--- config.mk ---
export PLATFORM = asap7
export DESIGN_NAME = pixels_ws2812b_decoder
export DESIGN_NICKNAME = d
export VERILOG_FILES = /design/src/rtl/pixels_ws2812b_decoder.sv
export SDC_FILE = /design/constraint.sdc
export NUM_CORES = 1
export LEC_CHECK = 0
export ABC_AREA = 1
export BUFFER_PORTS_ARGS = -buffer_cell BUFx2_ASAP7_75t_R
export CAP_MARGIN = 10
export CORE_UTILIZATION = 55
export CORNER = TC
export CTS_CLUSTER_DIAMETER = 20
export CTS_CLUSTER_SIZE = 40
export DETAILED_ROUTE_END_ITERATION = 7
export MAX_ROUTING_LAYER = M5
export PLACE_DENSITY = 0.81
export SYNTH_ARGS = -nofsm -noshare
export SYNTH_HDL_FRONTEND = slang
export SYNTH_SLANG_ARGS = --single-unit
--- constraint.sdc ---
# times in ps, capacitances in fF
create_clock -name clock_i -period 730 [get_ports clock_i]
set_input_delay 73 -clock clock_i [delete_from_list [all_inputs] [get_ports clock_i]]
set_output_delay 73 -clock clock_i [all_outputs]
set_load 1 [all_outputs]
--- src/rtl/pixels_ws2812b_decoder.sv ---
// Purpose : WS2812B single-wire receiver; decodes high-pulse widths into bits, assembles 24-bit GRB pixels,
//           detects frame end, flags errors and forwards the line once pixel 0 has been captured.
// Latency : 2-FF synchronizer + 1 registered stage; pixel_valid 3 clocks after the final falling edge, bit_out lags bit_in by 3.
// Backpr. : none; the line cannot be stalled, so every output is a pulse or held value.
//
// Ports:
//   clock_i        system clock, rising edge
//   reset_i        asynchronous active-high reset
//   bit_in_i       WS2812B data line (asynchronous)
//   bit_out_o      forwarded line, gated off until pixel 0 of the frame is captured
//   pixel_o        last decoded pixel {G,R,B}, held
//   pixel_valid_o  one-cycle pulse when pixel_o updates
//   pixel_index_o  0-based index of pixel_o within the frame (saturates at 255)
//   frame_done_o   one-cycle pulse at frame end
//   pixel_count_o  full pixels in the frame just ended, valid with frame_done_o
//   error_o        sticky error, cleared by the first rising edge of a new frame
module pixels_ws2812b_decoder #(
    parameter logic [15:0] THRESHOLD_CYCLES = 16'd30,
    parameter logic [15:0] MIN_HIGH_CYCLES  = 16'd5,
    parameter logic [15:0] MAX_HIGH_CYCLES  = 16'd60,
    parameter logic [15:0] RESET_CYCLES     = 16'd2500
) (
    input  logic        clock_i,
    input  logic        reset_i,
    input  logic        bit_in_i,
    output logic        bit_out_o,
    output logic [23:0] pixel_o,
    output logic        pixel_valid_o,
    output logic [7:0]  pixel_index_o,
    output logic        frame_done_o,
    output logic [7:0]  pixel_count_o,
    output logic        error_o
);

    typedef enum logic [1:0] {S_IDLE, S_HIGH, S_LOW, S_ERR} state_t;

    state_t      state_q;
    logic        sync_q, din_q, din_prev_q;
    logic [15:0] hcnt_q, lcnt_q;
    logic [4:0]  bit_cnt_q;
    logic [7:0]  pix_cnt_q;
    logic [23:0] shift_q;
    logic        fwd_q;
    logic        pend_q;   // rising edge that coincided with frame end, replayed from IDLE
    logic        bit_out_q, pixel_valid_q, frame_done_q, error_q;
    logic [23:0] pixel_q;
    logic [7:0]  pixel_index_q, pixel_count_q;

    logic        rise, fall, bit_val;
    logic [15:0] hcnt_d, lcnt_d;
    logic [23:0] shift_d;

    assign rise    = din_q & ~din_prev_q;
    assign fall    = ~din_q & din_prev_q;
    assign hcnt_d  = (hcnt_q == 16'hFFFF) ? hcnt_q : hcnt_q + 16'd1;
    assign lcnt_d  = (lcnt_q == 16'hFFFF) ? lcnt_q : lcnt_q + 16'd1;
    assign bit_val = (hcnt_q >= THRESHOLD_CYCLES);
    // First bit of a pixel ends up in bit 23 after 24 shifts.
    assign shift_d = {shift_q[22:0], bit_val};

    always_ff @(posedge clock_i or posedge reset_i) begin
        if (reset_i) begin
            state_q       <= S_IDLE;
            sync_q        <= 1'b0;
            din_q         <= 1'b0;
            din_prev_q    <= 1'b0;
            hcnt_q        <= 16'd0;
            lcnt_q        <= 16'd0;
            bit_cnt_q     <= 5'd0;
            pix_cnt_q     <= 8'd0;
            shift_q       <= 24'd0;
            fwd_q         <= 1'b0;
            pend_q        <= 1'b0;
            bit_out_q     <= 1'b0;
            pixel_valid_q <= 1'b0;
            frame_done_q  <= 1'b0;
            error_q       <= 1'b0;
            pixel_q       <= 24'd0;
            pixel_index_q <= 8'd0;
            pixel_count_q <= 8'd0;
        end else begin
            sync_q        <= bit_in_i;
            din_q         <= sync_q;
            din_prev_q    <= din_q;
            bit_out_q     <= fwd_q & din_q;
            pixel_valid_q <= 1'b0;
            frame_done_q  <= 1'b0;

            case (state_q)
                S_IDLE: begin
                    pend_q <= 1'b0;
                    if (rise || (pend_q && din_q)) begin
                        state_q   <= S_HIGH;
                        // A replayed edge has already been high for one extra cycle.
                        hcnt_q    <= pend_q ? 16'd2 : 16'd1;
                        error_q   <= 1'b0;
                        pix_cnt_q <= 8'd0;
                        bit_cnt_q <= 5'd0;
                    end
                end

                S_HIGH: begin
                    if (fall) begin
                        if (hcnt_q < MIN_HIGH_CYCLES) begin
                            error_q <= 1'b1;    // glitch: pulse dropped
                        end else begin
                            shift_q <= shift_d;
                            if (bit_cnt_q == 5'd23) begin
                                bit_cnt_q     <= 5'd0;
                                pixel_q       <= shift_d;
                                pixel_valid_q <= 1'b1;
                                pixel_index_q <= pix_cnt_q;
                                if (pix_cnt_q == 8'd0)
                                    fwd_q <= 1'b1;
                                if (pix_cnt_q != 8'hFF)
                                    pix_cnt_q <= pix_cnt_q + 8'd1;
                            end else begin
                                bit_cnt_q <= bit_cnt_q + 5'd1;
                            end
                        end
                        lcnt_q  <= 16'd1;
                        state_q <= S_LOW;
                    end else if (hcnt_d >= MAX_HIGH_CYCLES) begin
                        error_q <= 1'b1;
                        fwd_q   <= 1'b0;
                        lcnt_q  <= 16'd0;
                        state_q <= S_ERR;
                    end else begin
                        hcnt_q <= hcnt_d;
                    end
                end

                S_LOW: begin
                    // Frame end has priority over a simultaneous rising edge.
                    if (lcnt_d >= RESET_CYCLES) begin
                        frame_done_q  <= 1'b1;
                        pixel_count_q <= pix_cnt_q;
                        if (bit_cnt_q != 5'd0)
                            error_q <= 1'b1;
                        bit_cnt_q <= 5'd0;
                        pix_cnt_q <= 8'd0;
                        fwd_q     <= 1'b0;
                        pend_q    <= rise;
                        state_q   <= S_IDLE;
                    end else if (rise) begin
                        hcnt_q  <= 16'd1;
                        state_q <= S_HIGH;
                    end else begin
                        lcnt_q <= lcnt_d;
                    end
                end

                S_ERR: begin
                    // Wait for an unbroken low of RESET_CYCLES before accepting data again.
                    if (din_q) begin
                        lcnt_q <= 16'd0;
                    end else if (lcnt_d >= RESET_CYCLES) begin
                        state_q <= S_IDLE;
                    end else begin
                        lcnt_q <= lcnt_d;
                    end
                end

                default: state_q <= S_IDLE;
            endcase
        end
    end

    assign bit_out_o     = bit_out_q;
    assign pixel_o       = pixel_q;
    assign pixel_valid_o = pixel_valid_q;
    assign pixel_index_o = pixel_index_q;
    assign frame_done_o  = frame_done_q;
    assign pixel_count_o = pixel_count_q;
    assign error_o       = error_q;

endmodule

Word-level counts from Yosys, hierarchy flattened
Index checks and enable logic that the tools add are counted.
{"block": "op_classes", "add_sub_neg": 4, "mul": 0, "div_mod_pow": 0, "magnitude_cmp": 4, "eq_ne": 28, "shifts": 0, "n_mux": 59, "bitwise_logic": 6, "reduce_logical": 20}
{"operator": "16-bit 2-to-1 mux", "count": 13}
{"operator": "16-bit case mux with 3 select lines", "count": 2}
{"operator": "8-bit 2-to-1 mux", "count": 6}
{"operator": "16-bit by 1-bit adder with 16-bit output (second input constant)", "count": 2}
{"operator": "16-bit equality test (second input constant)", "count": 2}
{"operator": "2-bit inequality test (second input constant)", "count": 14}
{"operator": "5-bit 2-to-1 mux", "count": 5}
{"operator": "8-bit case mux with 3 select lines", "count": 1}
{"operator": "3-bit inequality test (second input constant)", "count": 7}
{"operator": "1-bit 2-to-1 mux", "count": 19}
{"operator": "6-bit AND reduction", "count": 3}
{"operator": "16-bit by 12-bit >= comparator with 1-bit output (second input constant)", "count": 1}
{"operator": "16-bit by 5-bit >= comparator with 1-bit output (second input constant)", "count": 1}
{"operator": "16-bit by 6-bit >= comparator with 1-bit output (second input constant)", "count": 1}
{"operator": "16-bit by 3-bit < comparator with 1-bit output (second input constant)", "count": 1}
{"operator": "2-bit 2-to-1 mux", "count": 8}
{"operator": "5-bit case mux with 3 select lines", "count": 1}
{"operator": "5-bit AND reduction", "count": 3}
{"operator": "8-bit by 1-bit adder with 8-bit output (second input constant)", "count": 1}
{"operator": "8-bit logical NOT", "count": 1}
{"operator": "8-bit inequality test (second input constant)", "count": 1}
{"operator": "2-bit case mux with 4 select lines", "count": 1}
{"operator": "7-bit AND reduction", "count": 1}
{"operator": "3-bit nonzero test", "count": 2}
{"operator": "other kinds (16)", "count": 24}
{"block": "word_totals", "reg_bits": 119, "latch_bits": 0, "mem_bits_rw": 0, "mem_bits_ro": 0, "in_bits": 3, "out_inout_bits": 44, "word_cells": 139, "memories": 0}

Depth between registers and ports, before layout
Gate-level depths: netlist (run 1).
{"block": "depth", "ltp_word": 6, "mapped_depth": 16, "ltp_nobuf": 15}

Least setup slack after synthesis (run 1)
No wires, ideal clock.
{"block": "synth_path", "path_kind": "register -> register", "startpoint": "register lcnt_q[12]", "endpoint": "register lcnt_q[2]", "setup_ps": 22.8, "t_arrival_ps": 384.9, "t_required_ps": 707.2, "path_slack_ps": 322.3, "path_stages_with_launch": 15, "n_path_buf": 1, "period_less_slack_ps": 407.7, "path_cell_list": "DFFASRHQNx1 > NOR2x2 > NAND2x1 > NOR2x2 > NAND2x2 > INVx3 > AOI21x1 > AND2x2 > NAND2x2 > INVx2 > OAI21x1 > AOI21x1 > BUFx6f > OAI21x1 > NAND2x2"}
{"block": "synth_via", "elab_chain_cells": 5, "word_cells_on_any_way": 12, "classes_between": "add/sub: 1; order compare: 1; eq/ne: 3; mux: 6; reduce/logical: 1"}
{"item": "start, declared", "line": "39", "source": "logic [15:0] hcnt_q, lcnt_q;"}
{"item": "start signal, assigned", "line": "149", "source": "lcnt_q <= lcnt_d;"}
{"item": "start signal, assigned", "line": "160", "source": "lcnt_q <= lcnt_d;"}
{"item": "16-bit by 1-bit adder with 16-bit output / 16-bit equality test (equally long branches)", "line": "56", "source": "assign lcnt_d = (lcnt_q == 16'hFFFF) ? lcnt_q : lcnt_q + 16'd1;"}
{"item": "16-bit 2-to-1 mux *", "line": "56"}
{"item": "16-bit by 12-bit >= comparator with 1-bit output (tied with other cells)", "line": "135, 157"}
{"item": "3-bit inequality test (no line) (tied with other cells)"}
{"item": "5-bit AND reduction (no line) / 16-bit case mux with 3 select lines (equally long branches)"}
Every way passes the cells marked *; elsewhere a longest branch is shown, timed or not. The select of a mux whose other input is x is not followed.
A chain may end at the register's enable or synchronous reset.

Worst setup path after layout (run 1)
{"block": "layout_path", "startpoint": "register hcnt_q[12]", "endpoint": "register lcnt_q[13]"}
{"block": "layout_via", "elab_chain_cells": 5, "word_cells_on_any_way": 6, "classes_between": "add/sub: 1; order compare: 1; eq/ne: 2; mux: 1; reduce/logical: 1"}
{"item": "start, declared", "line": "39"}
{"item": "start signal, assigned", "line": "95", "source": "hcnt_q <= pend_q ? 16'd2 : 16'd1;"}
{"item": "start signal, assigned", "line": "129", "source": "hcnt_q <= hcnt_d;"}
{"item": "16-bit by 1-bit adder with 16-bit output / 16-bit equality test (equally long branches)", "line": "55", "source": "assign hcnt_d = (hcnt_q == 16'hFFFF) ? hcnt_q : hcnt_q + 16'd1;"}
{"item": "16-bit 2-to-1 mux *", "line": "55"}
{"item": "16-bit by 6-bit >= comparator with 1-bit output *", "line": "123", "source": "end else if (hcnt_d >= MAX_HIGH_CYCLES) begin"}
{"item": "3-bit inequality test (no line) *"}
{"item": "5-bit AND reduction (no line) *"}
Every way passes the cells marked *; elsewhere a longest branch is shown, timed or not.

==> results_dict.tcl, run 1 <==
set metrics [dict create \
    top_count_cell_post_synth "INVx1_ASAP7_75t_R" \
    crit_path_start_kind "flop" \
    via_count_of_the_first_global_routing_pass 6426 \
    cpMostUsedCell "NOR2x1_ASAP7_75t_R" \
    die_area_um2 261 \
    dpl.hpwl_um 1290 \
    detail_route.wirelength_um 1740 \
    drt_first_pass_iters 4 \
    internal_power_mw 0.289 \
    maximum_number_of_pins_on_one_net_before_global_route_repair 63 \
    worst-slew-pin-transition_ps 203 \
    via_count 7032 \
    final.min_clock_period_ps 531 \
    postLayoutCoreUtil_pct 62.9 \
    drc 0 \
    floorplan.rows 52 \
    antenna_left 0 \
    timing.final.max_slew_violations 0 \
    synth_top_area_cell "DFFASRHQNx1_ASAP7_75t_R" \
    clock_latency_ps 84 \
    tritoncts.num_buffers 17 \
    netlist.area_leader.share_pct 40.9 \
    ctsHoldBuffers 1 \
    vias_per_cell 6.32 \
    ir_drop_uv 2210 \
    fraction_of_final_layout_cells_with_drive_strength_greater_than_1_pct 18.8 \
    cts_sinks 119 \
    root_buffer "BUFx4_ASAP7_75t_R" \
    netlist_cell_types 32 \
    power.switching_fraction_pct 45.6 \
    dr_wl_cell_um 1.56 \
    drv_cap 0 \
    rsz0062_at_grt "false" \
    die_width_um 16.2 \
    seq_power_share_pct 26.0 \
    yosys_warnings 1 \
    worstPathRequired_ps 792 \
    timing.critical_path.slowest_cell_delay_ps 89 \
    die_h_um 16.2 \
    cts_tree "done" \
    critical_path_buf_inv_count 3 \
    clock-skew-final_ps 5.36 \
    worstPathCellList "NOR2x1, NAND2x1, NOR2x1, NAND2x2, INVx3, OAI21x1, NOR2x1, NOR2x1, NAND3x1, OAI21x1, INVx4, NOR2x2, INVx3, NOR2x2" \
    worstSetupEndpointType "flop" \
    area_growth_pct 13.0 \
    timing.critical_path.max_delay_family "simple AND/OR/NAND/NOR gates" \
    total_routing_usage_gr_pct 11.1 \
    multi_input_comb_area_um2 54.5 \
    netlist_instances 840 \
    fillers 1022 \
    cellPowerDensity_mw_per_mm2 4270 \
    ys_top_cells_by_area "DFFASRHQNx1_ASAP7_75t_R 41%, NOR2x1_ASAP7_75t_R 9.8%, OAI21x1_ASAP7_75t_R 7.2%" \
    synthesis.area_um2 110 \
    timing.setup.critical_path_class "flop to flop" \
    port_buffers 46 \
    fmax_achieved_mhz 1880 \
    detail_route.iter0.violations 134 \
    worstPathArrival_ps 593 \
    synth.ff_latch_count 119 \
    final_net_count 998 \
    period_share_pct 72.7 \
    setup_viol 0 \
    combinational_cell_fraction_of_total_power_pct 35.1 \
    holdCritPathClass "primary input to flop" \
    grt_pass1_wl_um 2960 \
    critPathLaunch "hcnt_q[12]" \
    fin_tns_setup_ps 0 \
    post_cts_resize_count 0 \
    slowest_stage "DFFASRHQNx1_ASAP7_75t_R" \
    min-delay-start "bit_in_i" \
    num_io_pins 47 \
    yosys-top-cells-count "147 x INVx1_ASAP7_75t_R, 123 x NOR2x1_ASAP7_75t_R, 119 x DFFASRHQNx1_ASAP7_75t_R" \
    power_leakage_nw 94.7 \
    core_area_um2 198 \
    antenna_cells 0 \
    synthesis.area_per_instance_um2 0.131 \
    ff_latch_area_um2 45.1 \
    netSwitchingPower_mw 0.242 \
    dominantRegCellSynth "DFFASRHQNx1_ASAP7_75t_R" \
    gr-total-overflow 0 \
    tot_pwr_mw 0.531 \
    clockPowerShare_pct 38.9 \
    place_congestion 0.609 \
    async_flop_share_pct 100 \
    cts-root-to-sink-buffers 2 \
    initial_core_util_pct 55.7 \
    register_area_share_after_synthesis_pct 40.9 \
    status "finished, final reports clean" \
    crit-reg2reg-launch "hcnt_q[12]" \
    cts.clk_slew.worst_paths_ps 16 \
    postCtsSetupBuffers 0 \
    timing.max_slew.rel_slack_pct 36.5 \
    htree_levels 4 \
    finalHoldViolations 0 \
    critical_path.max_fanout 24 \
]
[power groups by stage]
stage	Sequential [mW]	Combinational, mW	Clock, mW
after floorplan	0.138	0.186	0
after global placement	0.141	0.181	0
after detailed placement	0.141	0.186	0
after CTS	0.138	0.186	0.209
after global routing	0.139	0.197	0.215
final	0.138	0.187	0.207
[placed cells by master, fill, tap and decap left out, types with 4 or more instances in the layout]
master                   count
INVx1_ASAP7_75t_R          146
NOR2x1_ASAP7_75t_R         123
DFFASRHQNx1_ASAP7_75t_R    119
TIEHIx1_ASAP7_75t_R        119
NAND2x1_ASAP7_75t_R         80
AO21x1_ASAP7_75t_R          76
OAI21x1_ASAP7_75t_R         68
BUFx2_ASAP7_75t_R           47
AND2x2_ASAP7_75t_R          27
AOI21x1_ASAP7_75t_R         27
OA21x2_ASAP7_75t_R          26
NAND3x1_ASAP7_75t_R         21
NAND2x2_ASAP7_75t_R         20
AND3x1_ASAP7_75t_R          16
BUFx10_ASAP7_75t_R          16
XOR2x2_ASAP7_75t_R          11
NOR2x2_ASAP7_75t_R           9
OR3x1_ASAP7_75t_R            8
INVx3_ASAP7_75t_R            7
AND4x1_ASAP7_75t_R           5
NOR3x1_ASAP7_75t_R           4
INVx4_ASAP7_75t_R            4
INVx6_ASAP7_75t_R            4
[final cells by class]
type / count / share of cell area (%)
Tap cell: 104 / 2.44
Clock buffer: 18 / 2.85
Multi-Input combinational cell: 531 / 43.8
Tie cell: 119 / 4.18
Sequential cell: 119 / 36.2
Timing Repair Buffer: 52 / 3.20
Inverter: 155 / 5.65
Clock inverter: 14 / 1.65
[per-stage QoR]
stage	instances	area (um2)	hold slack (ps)	worst slack, ps
floorplan	958	115	46.6	322
global placement	1078	119	47.0	215
detailed placement	1079	119	47.4	209
CTS	1112	124	5.43	206
global route	1112	124	2.43	184
finish	1112	124	7.00	199
[registers in the layout, indices dropped and copies added (netlist names)]
register       cells
pixel_count_o      8
sync_q             1
pix_cnt_q          8
error_o            1
bit_out_o          1
pixel_valid_o      1
fwd_q              1
hcnt_q            16
pixel_o           24
din_prev_q         1
state_q            2
bit_cnt_q          5
shift_q           23
pixel_index_o      8
din_q              1
pend_q             1
frame_done_o       1
lcnt_q            16
[final timing paths]
path | endpoint | slack [ps] | cells after the start
setup / recovery | lcnt_q[13] | 199 | 14
max in group asynchronous | hcnt_q[8] | 535 | 3
hold / removal | sync_q | 7 | 2
hold reg to reg | din_q | 44 | 1
min in group asynchronous | pixel_o[15] | 20 | 2
setup reg to reg | lcnt_q[13] | 199 | 14
[logic make-up after synthesis]
| kind of cell | synth area share [%] |
|---|---|
| other | 0.0397 |
| XOR/XNOR | 1.75 |
| AO/OA/AOI/OAI | 18.7 |
| buffers and inverters | 9.55 |
| AND/OR/NAND/NOR | 29.0 |
| flip-flops | 40.9 |
[metal layers]
metal	wire length [um]	global-route usage [%]
M4	176	2.45
M6	0	-
M7	0	-
M2	676	20.4
M3	859	17.0
M5	23	1.74
[worst register-to-register path: cells and delay by family (launching register included)]
kind                   cells  stage delay (ps)
and+or+nand+nor            9              205
buffers and inverters      3              116
AOI/OAI and AO/OA          2               99
DFF                        1               89
Power figures use the tool's default switching activity.
==> inputs of run 2 (changes only) <==
--- a/config.mk
+++ b/config.mk
@@ -14,7 +14,7 @@
 export CTS_CLUSTER_SIZE = 40
 export DETAILED_ROUTE_END_ITERATION = 7
 export MAX_ROUTING_LAYER = M5
-export PLACE_DENSITY = 0.81
+export PLACE_DENSITY = 0.84
 export SYNTH_ARGS = -nofsm -noshare
 export SYNTH_HDL_FRONTEND = slang
 export SYNTH_SLANG_ARGS = --single-unit
==> constraint.sdc (replaced) <==
# times in ps, capacitances in fF
create_clock -name clock_i -period 476 [get_ports clock_i]
set_input_delay 47.6 -clock clock_i [delete_from_list [all_inputs] [get_ports clock_i]]
set_output_delay 47.6 -clock clock_i [all_outputs]
set_load 1 [all_outputs]
==> results_dict.tcl, run 2 (synthesis gave the netlist of run 1 again) <==
set metrics [dict create \
    timing.reg2reg.worst_path_depth 14 \
    crit_path_start_kind "flop" \
    ir_drop_uv 3000 \
    htree_levels 4 \
    fmax_achieved_mhz 2240 \
    cts_sinks 119 \
    placed_cell_area_um2 120 \
    clock_latency_ps 88 \
    crit-reg2reg-launch "lcnt_q[0]" \
    route.m3.wl_um 894 \
    slowest_stage "DFFASRHQNx1_ASAP7_75t_R" \
    tritoncts.num_buffers 17 \
    grt_pass1_wl_um 2980 \
    final_cells 1126 \
    period_share_pct 93.7 \
    num_io_pins 47 \
    drt_first_pass_iters 3 \
    finalHoldViolations 0 \
    postLayoutCoreUtil_pct 63.3 \
    cellPowerDensity_mw_per_mm2 6610 \
    clock-skew-final_ps 11.2 \
    drc 0 \
    setup_viol 0 \
    worst-slew-pin-transition_ps 180 \
    timing.setup.critical_path_class "flop to flop" \
    critical_path.max_fanout 17 \
    gr-total-overflow 0 \
    postCtsSetupBuffers 0 \
    layout.cells.most_common "INVx1_ASAP7_75t_R" \
    detail_route.wirelength_um 1740 \
    area_growth_pct 13.7 \
    cpMostUsedCell "NAND2x1_ASAP7_75t_R" \
    port_buffers 46 \
    largest_register_ffs 24 \
    timing.final.max_slew_violations 0 \
    wl_m2_um 653 \
    maximum_number_of_pins_on_one_net_before_global_route_repair 66 \
    critical_path_buf_inv_count 2 \
    total_routing_usage_gr_pct 11.0 \
    critical_path.reg2reg.endpoint "pix_cnt_q[7]" \
    final_net_count 1012 \
    rsz0062_at_grt "false" \
    most-common-layout-cells "146 x INVx1_ASAP7_75t_R, 123 x NOR2x1_ASAP7_75t_R, 119 x DFFASRHQNx1_ASAP7_75t_R, 119 x TIEHIx1_ASAP7_75t_R, 80 x NAND2x1_ASAP7_75t_R" \
    initial_core_util_pct 55.7 \
    placedCellCount 1090 \
    timing.critical_path.slowest_cell_delay_ps 75 \
    holdCritPathClass "primary input to asynchronous set/reset pin" \
    cts_tree "done" \
    status "finished, final reports clean" \
    worstPathArrival_ps 519 \
    fraction_of_final_layout_cells_with_drive_strength_greater_than_1_pct 20.0 \
    place_congestion 0.582 \
    die_h_um 16.2 \
    die_area_um2 261 \
    drv_cap 0 \
    core_area_um2 198 \
    cts.clk_slew.worst_paths_ps 16 \
    worstPathRequired_ps 549 \
    detailroute.wirelength.m4_um 159 \
    timing.max_slew.rel_slack_pct 43.7 \
    power_leakage_nw 96.7 \
    antenna_left 0 \
    antenna_cells 0 \
    dr_wl_cell_um 1.54 \
    worstPathCellList "NOR2x2, NAND2x2, NOR2x2, NAND2x2, INVx3, OAI21x1, NAND2x1, NAND2x1, OAI21x1, AOI21x1, AOI21x1, BUFx3, NAND3x1, NAND2x1" \
    final.min_clock_period_ps 446 \
    cts-root-to-sink-buffers 2 \
    fin_tns_setup_ps 0 \
    root_buffer "BUFx4_ASAP7_75t_R" \
    worst_r2r_setup_slack_ps 30 \
    fin_area_um2 125 \
    via_count 7000 \
    timing.critical_path.max_delay_family "simple AND/OR/NAND/NOR gates" \
    vias_per_cell 6.22 \
    detail_route.iter0.violations 217 \
    tot_pwr_mw 0.828 \
    via_count_of_the_first_global_routing_pass 6588 \
    die_width_um 16.2 \
    worstSetupEndpointType "flop" \
    floorplan.rows 52 \
    dpl.hpwl_um 1270 \
]
[run 2: cell count changes in the layout (fill, tap and decap cells not counted), sizes merged]
cell,before,now
CKINVDC,3,1
BUF,70,84
INV,166,168
[run 2: repair_timing]
item | CTS | global route
endpoints found under the hold margin | 7 | 0
gates resized for setup | 0 | 0
endpoints found under the setup margin | 0 | 0
hold buffers | 4 | 0
[run 2: tightest hold or removal path, cell delays in order]
cell and delay, ps:
BUFx2_ASAP7_75t_R 15, BUFx2_ASAP7_75t_R 19, INVx3_ASAP7_75t_R 57
[run 2: cell type report]
class | instances | area [um2]
clock inverter | 14 | 1.63
inverter | 155 | 7.03
timing repair buffer | 66 | 5.22
tie | 119 | 5.21
clock buffer | 18 | 3.57
multi-input combinational | 531 | 54.5
fill | 988 | 72.6
tap | 104 | 3.03
sequential | 119 | 45.1
[run 2: per-stage QoR]
stage               hold WS [ps]  setup slack (ps)
floorplan                   37.2              68.3
global placement            46.9              43.6
detailed placement          47.2              35.0
CTS                         13.1              33.3
global route                11.8              11.2
finish                      14.1              30.1
[run 2: per-layer routing]
layer  GRT usage (%)  share of wire [%]  up-vias
M7                 -                  0        -
M6                 -                  0        0
M5              2.09                1.6        0
M4              2.05                9.2       33
M3              17.7                 52      331
M2              19.6                 38     3803
M1                 -                  -     2833
[run 2: worst max path at each step]
| stage | startpoint | end | slack [ps] | cells after the start |
|---|---|---|---|---|
| floorplan | lcnt_q[12] | lcnt_q[2] | 68 | 14 |
| finish | lcnt_q[0] | pix_cnt_q[7] | 30 | 14 |
| global placement | lcnt_q[0] | hcnt_q[11] | 44 | 11 |
| global route | lcnt_q[0] | bit_cnt_q[2] | 11 | 14 |
| detailed placement | lcnt_q[0] | hcnt_q[11] | 35 | 11 |
| CTS | lcnt_q[0] | bit_cnt_q[1] | 33 | 14 |
[run 2: where the power goes]
part | internal (mW) | leakage [nW] | switching (mW)
clock | 0.173 | 7.12 | 0.145
sequential | 0.193 | 17.0 | 0.0188
combinational | 0.0886 | 72.6 | 0.210
total | 0.454 | 96.7 | 0.374
==> inputs of run 3 (changes only) <==
--- a/config.mk
+++ b/config.mk
@@ -7,7 +7,7 @@
 export LEC_CHECK = 0
 export ABC_AREA = 1
 export BUFFER_PORTS_ARGS = -buffer_cell BUFx2_ASAP7_75t_R
-export CAP_MARGIN = 10
+export CAP_MARGIN = 15
 export CORE_UTILIZATION = 55
 export CORNER = TC
 export CTS_CLUSTER_DIAMETER = 20
@@ -15,6 +15,7 @@
 export DETAILED_ROUTE_END_ITERATION = 7
 export MAX_ROUTING_LAYER = M5
 export PLACE_DENSITY = 0.84
+export REMOVE_ABC_BUFFERS = 1
 export SYNTH_ARGS = -nofsm -noshare
 export SYNTH_HDL_FRONTEND = slang
 export SYNTH_SLANG_ARGS = --single-unit
==> results_dict.tcl, run 3 (synthesis gave the netlist of run 1 again) <==
set metrics [dict create \
    grt_pass1_wl_um 3000 \
    die_width_um 16.2 \
    rsz0062_at_grt "false" \
    via_count_of_the_first_global_routing_pass 6602 \
    finalHoldViolations 0 \
    most-common-layout-cells "146 x INVx1_ASAP7_75t_R, 123 x NOR2x1_ASAP7_75t_R, 119 x DFFASRHQNx1_ASAP7_75t_R, 119 x TIEHIx1_ASAP7_75t_R, 80 x NAND2x1_ASAP7_75t_R" \
    root_buffer "BUFx4_ASAP7_75t_R" \
    fmax_achieved_mhz 2220 \
    worstSetupEndpointType "flop" \
    die_area_um2 261 \
    clock_latency_ps 88 \
    place_congestion 0.601 \
    ir_drop_uv 2950 \
    clock-skew-final_ps 11.5 \
    fraction_of_final_layout_cells_with_drive_strength_greater_than_1_pct 19.9 \
    cts.clk_slew.worst_paths_ps 16 \
    worstPathRequired_ps 534 \
    cts_sinks 119 \
    timing.max_slew.rel_slack_pct 41.3 \
    wl_m2_um 664 \
    timing.final.max_slew_violations 0 \
    fin_area_um2 125 \
    critical_path.max_fanout 11 \
    core_area_um2 198 \
    drt_first_pass_iters 4 \
    antenna_left 0 \
    detail_route.iter0.violations 165 \
    dr_wl_cell_um 1.57 \
    initial_core_util_pct 55.7 \
    drc 0 \
    final.min_clock_period_ps 450 \
    htree_levels 4 \
    detailroute.wirelength.m4_um 144 \
    area_growth_pct 13.5 \
    power_leakage_nw 95.9 \
    total_routing_usage_gr_pct 11.2 \
    largest_register_ffs 24 \
    worst-slew-pin-transition_ps 188 \
    setup_viol 0 \
    period_share_pct 94.5 \
    drv_cap 0 \
    floorplan.rows 52 \
    timing.hold.ws_ps 11.6 \
    timing.setup.critical_path_class "flop to flop" \
    holdCritPathClass "primary input to flop" \
    die_h_um 16.2 \
    cellPowerDensity_mw_per_mm2 6440 \
    via_count 7074 \
    maximum_number_of_pins_on_one_net_before_global_route_repair 65 \
    cts_tree "done" \
    detail_route.wirelength_um 1760 \
    placed_cell_area_um2 120 \
    worstPathArrival_ps 508 \
    vias_per_cell 6.29 \
    gr-total-overflow 0 \
    port_buffers 46 \
    fin_tns_setup_ps 0 \
    route.m3.wl_um 922 \
    layout.cells.most_common "INVx1_ASAP7_75t_R" \
    cts-root-to-sink-buffers 2 \
    final_net_count 1012 \
    antenna_cells 0 \
    dpl.hpwl_um 1300 \
    crit_path_start_kind "flop" \
    tritoncts.num_buffers 17 \
    num_io_pins 47 \
    status "finished, final reports clean" \
]
## run 3: cell count changes in the layout (fill, tap and decap cells not counted), sizes merged
cell / before / now
BUF: 84 / 83
CKINVDC: 1 / 2
INV: 168 / 167
## run 3: per-layer routing
| metal | track usage [%] | part of all wire [%] |
|---|---|---|
| M3 | 17.9 | 52 |
| M2 | 19.6 | 38 |
| M6 | - | 0 |
| M5 | 1.91 | 1.9 |
| M4 | 2.41 | 8.2 |
| M7 | - | 0 |
## run 3: area by class of cell
cell class	count	area, um2
inverters	155	7.03
well taps	104	3.03
multi-input cells	531	54.5
flip-flops and latches	119	45.1
fillers	969	72.8
clock buffers	17	3.37
clock inverters	14	1.65
repair buffers	66	5.16
tie cells	119	5.21
## run 3: power breakdown
part	switching, mW	internal [mW]	total (mW)
logic	0.208	0.0886	0.296
registers	0.0202	0.193	0.213
clock network	0.135	0.161	0.296
## run 3: critical path, stage by stage (launching register included)
cell and delay (ps):
DFFASRHQNx1_ASAP7_75t_R 75, NOR2x2_ASAP7_75t_R 35, NAND2x2_ASAP7_75t_R 23, NOR2x2_ASAP7_75t_R 35, NAND2x2_ASAP7_75t_R 36, NAND3x1_ASAP7_75t_R 14
NAND2x1_ASAP7_75t_R 29, AOI21x1_ASAP7_75t_R 18, OAI21x1_ASAP7_75t_R 41, AOI21x1_ASAP7_75t_R 49, BUFx3_ASAP7_75t_R 43, AOI21x1_ASAP7_75t_R 14
## run 3: timing repair
action / in CTS / in global routing
setup buffers: 0 / 0
resized for setup: 0 / 0
hold buffers: 4 / 0
hold endpoints to repair: 8 / 0
## run 3: path summary, 6_finish.rpt
path,startpoint,end,slack [ps],cells past startpoint
setup / recovery,lcnt_q[0],hcnt_q[11],26,11
hold / removal,bit_in_i,sync_q,12,4
setup reg to reg,lcnt_q[0],hcnt_q[11],26,11
hold reg to reg,sync_q,din_q,47,1
max in group asynchronous,reset_i,pixel_o[22],329,4
min in group asynchronous,reset_i,pixel_o[11],12,3
## run 3: through the flow
step / util, % / setup WS (ps) / cells / total power [mW]
floorplan: - / -304 / 924 / 0.461
global placement: 60.5 / 40.9 / 1090 / 0.510
global route: 63.2 / 12.7 / 1125 / 0.835
detailed placement: 60.5 / 36.6 / 1090 / 0.512
finish: 63.2 / 26.0 / 1125 / 0.806
CTS: 63.2 / 34.5 / 1125 / 0.809
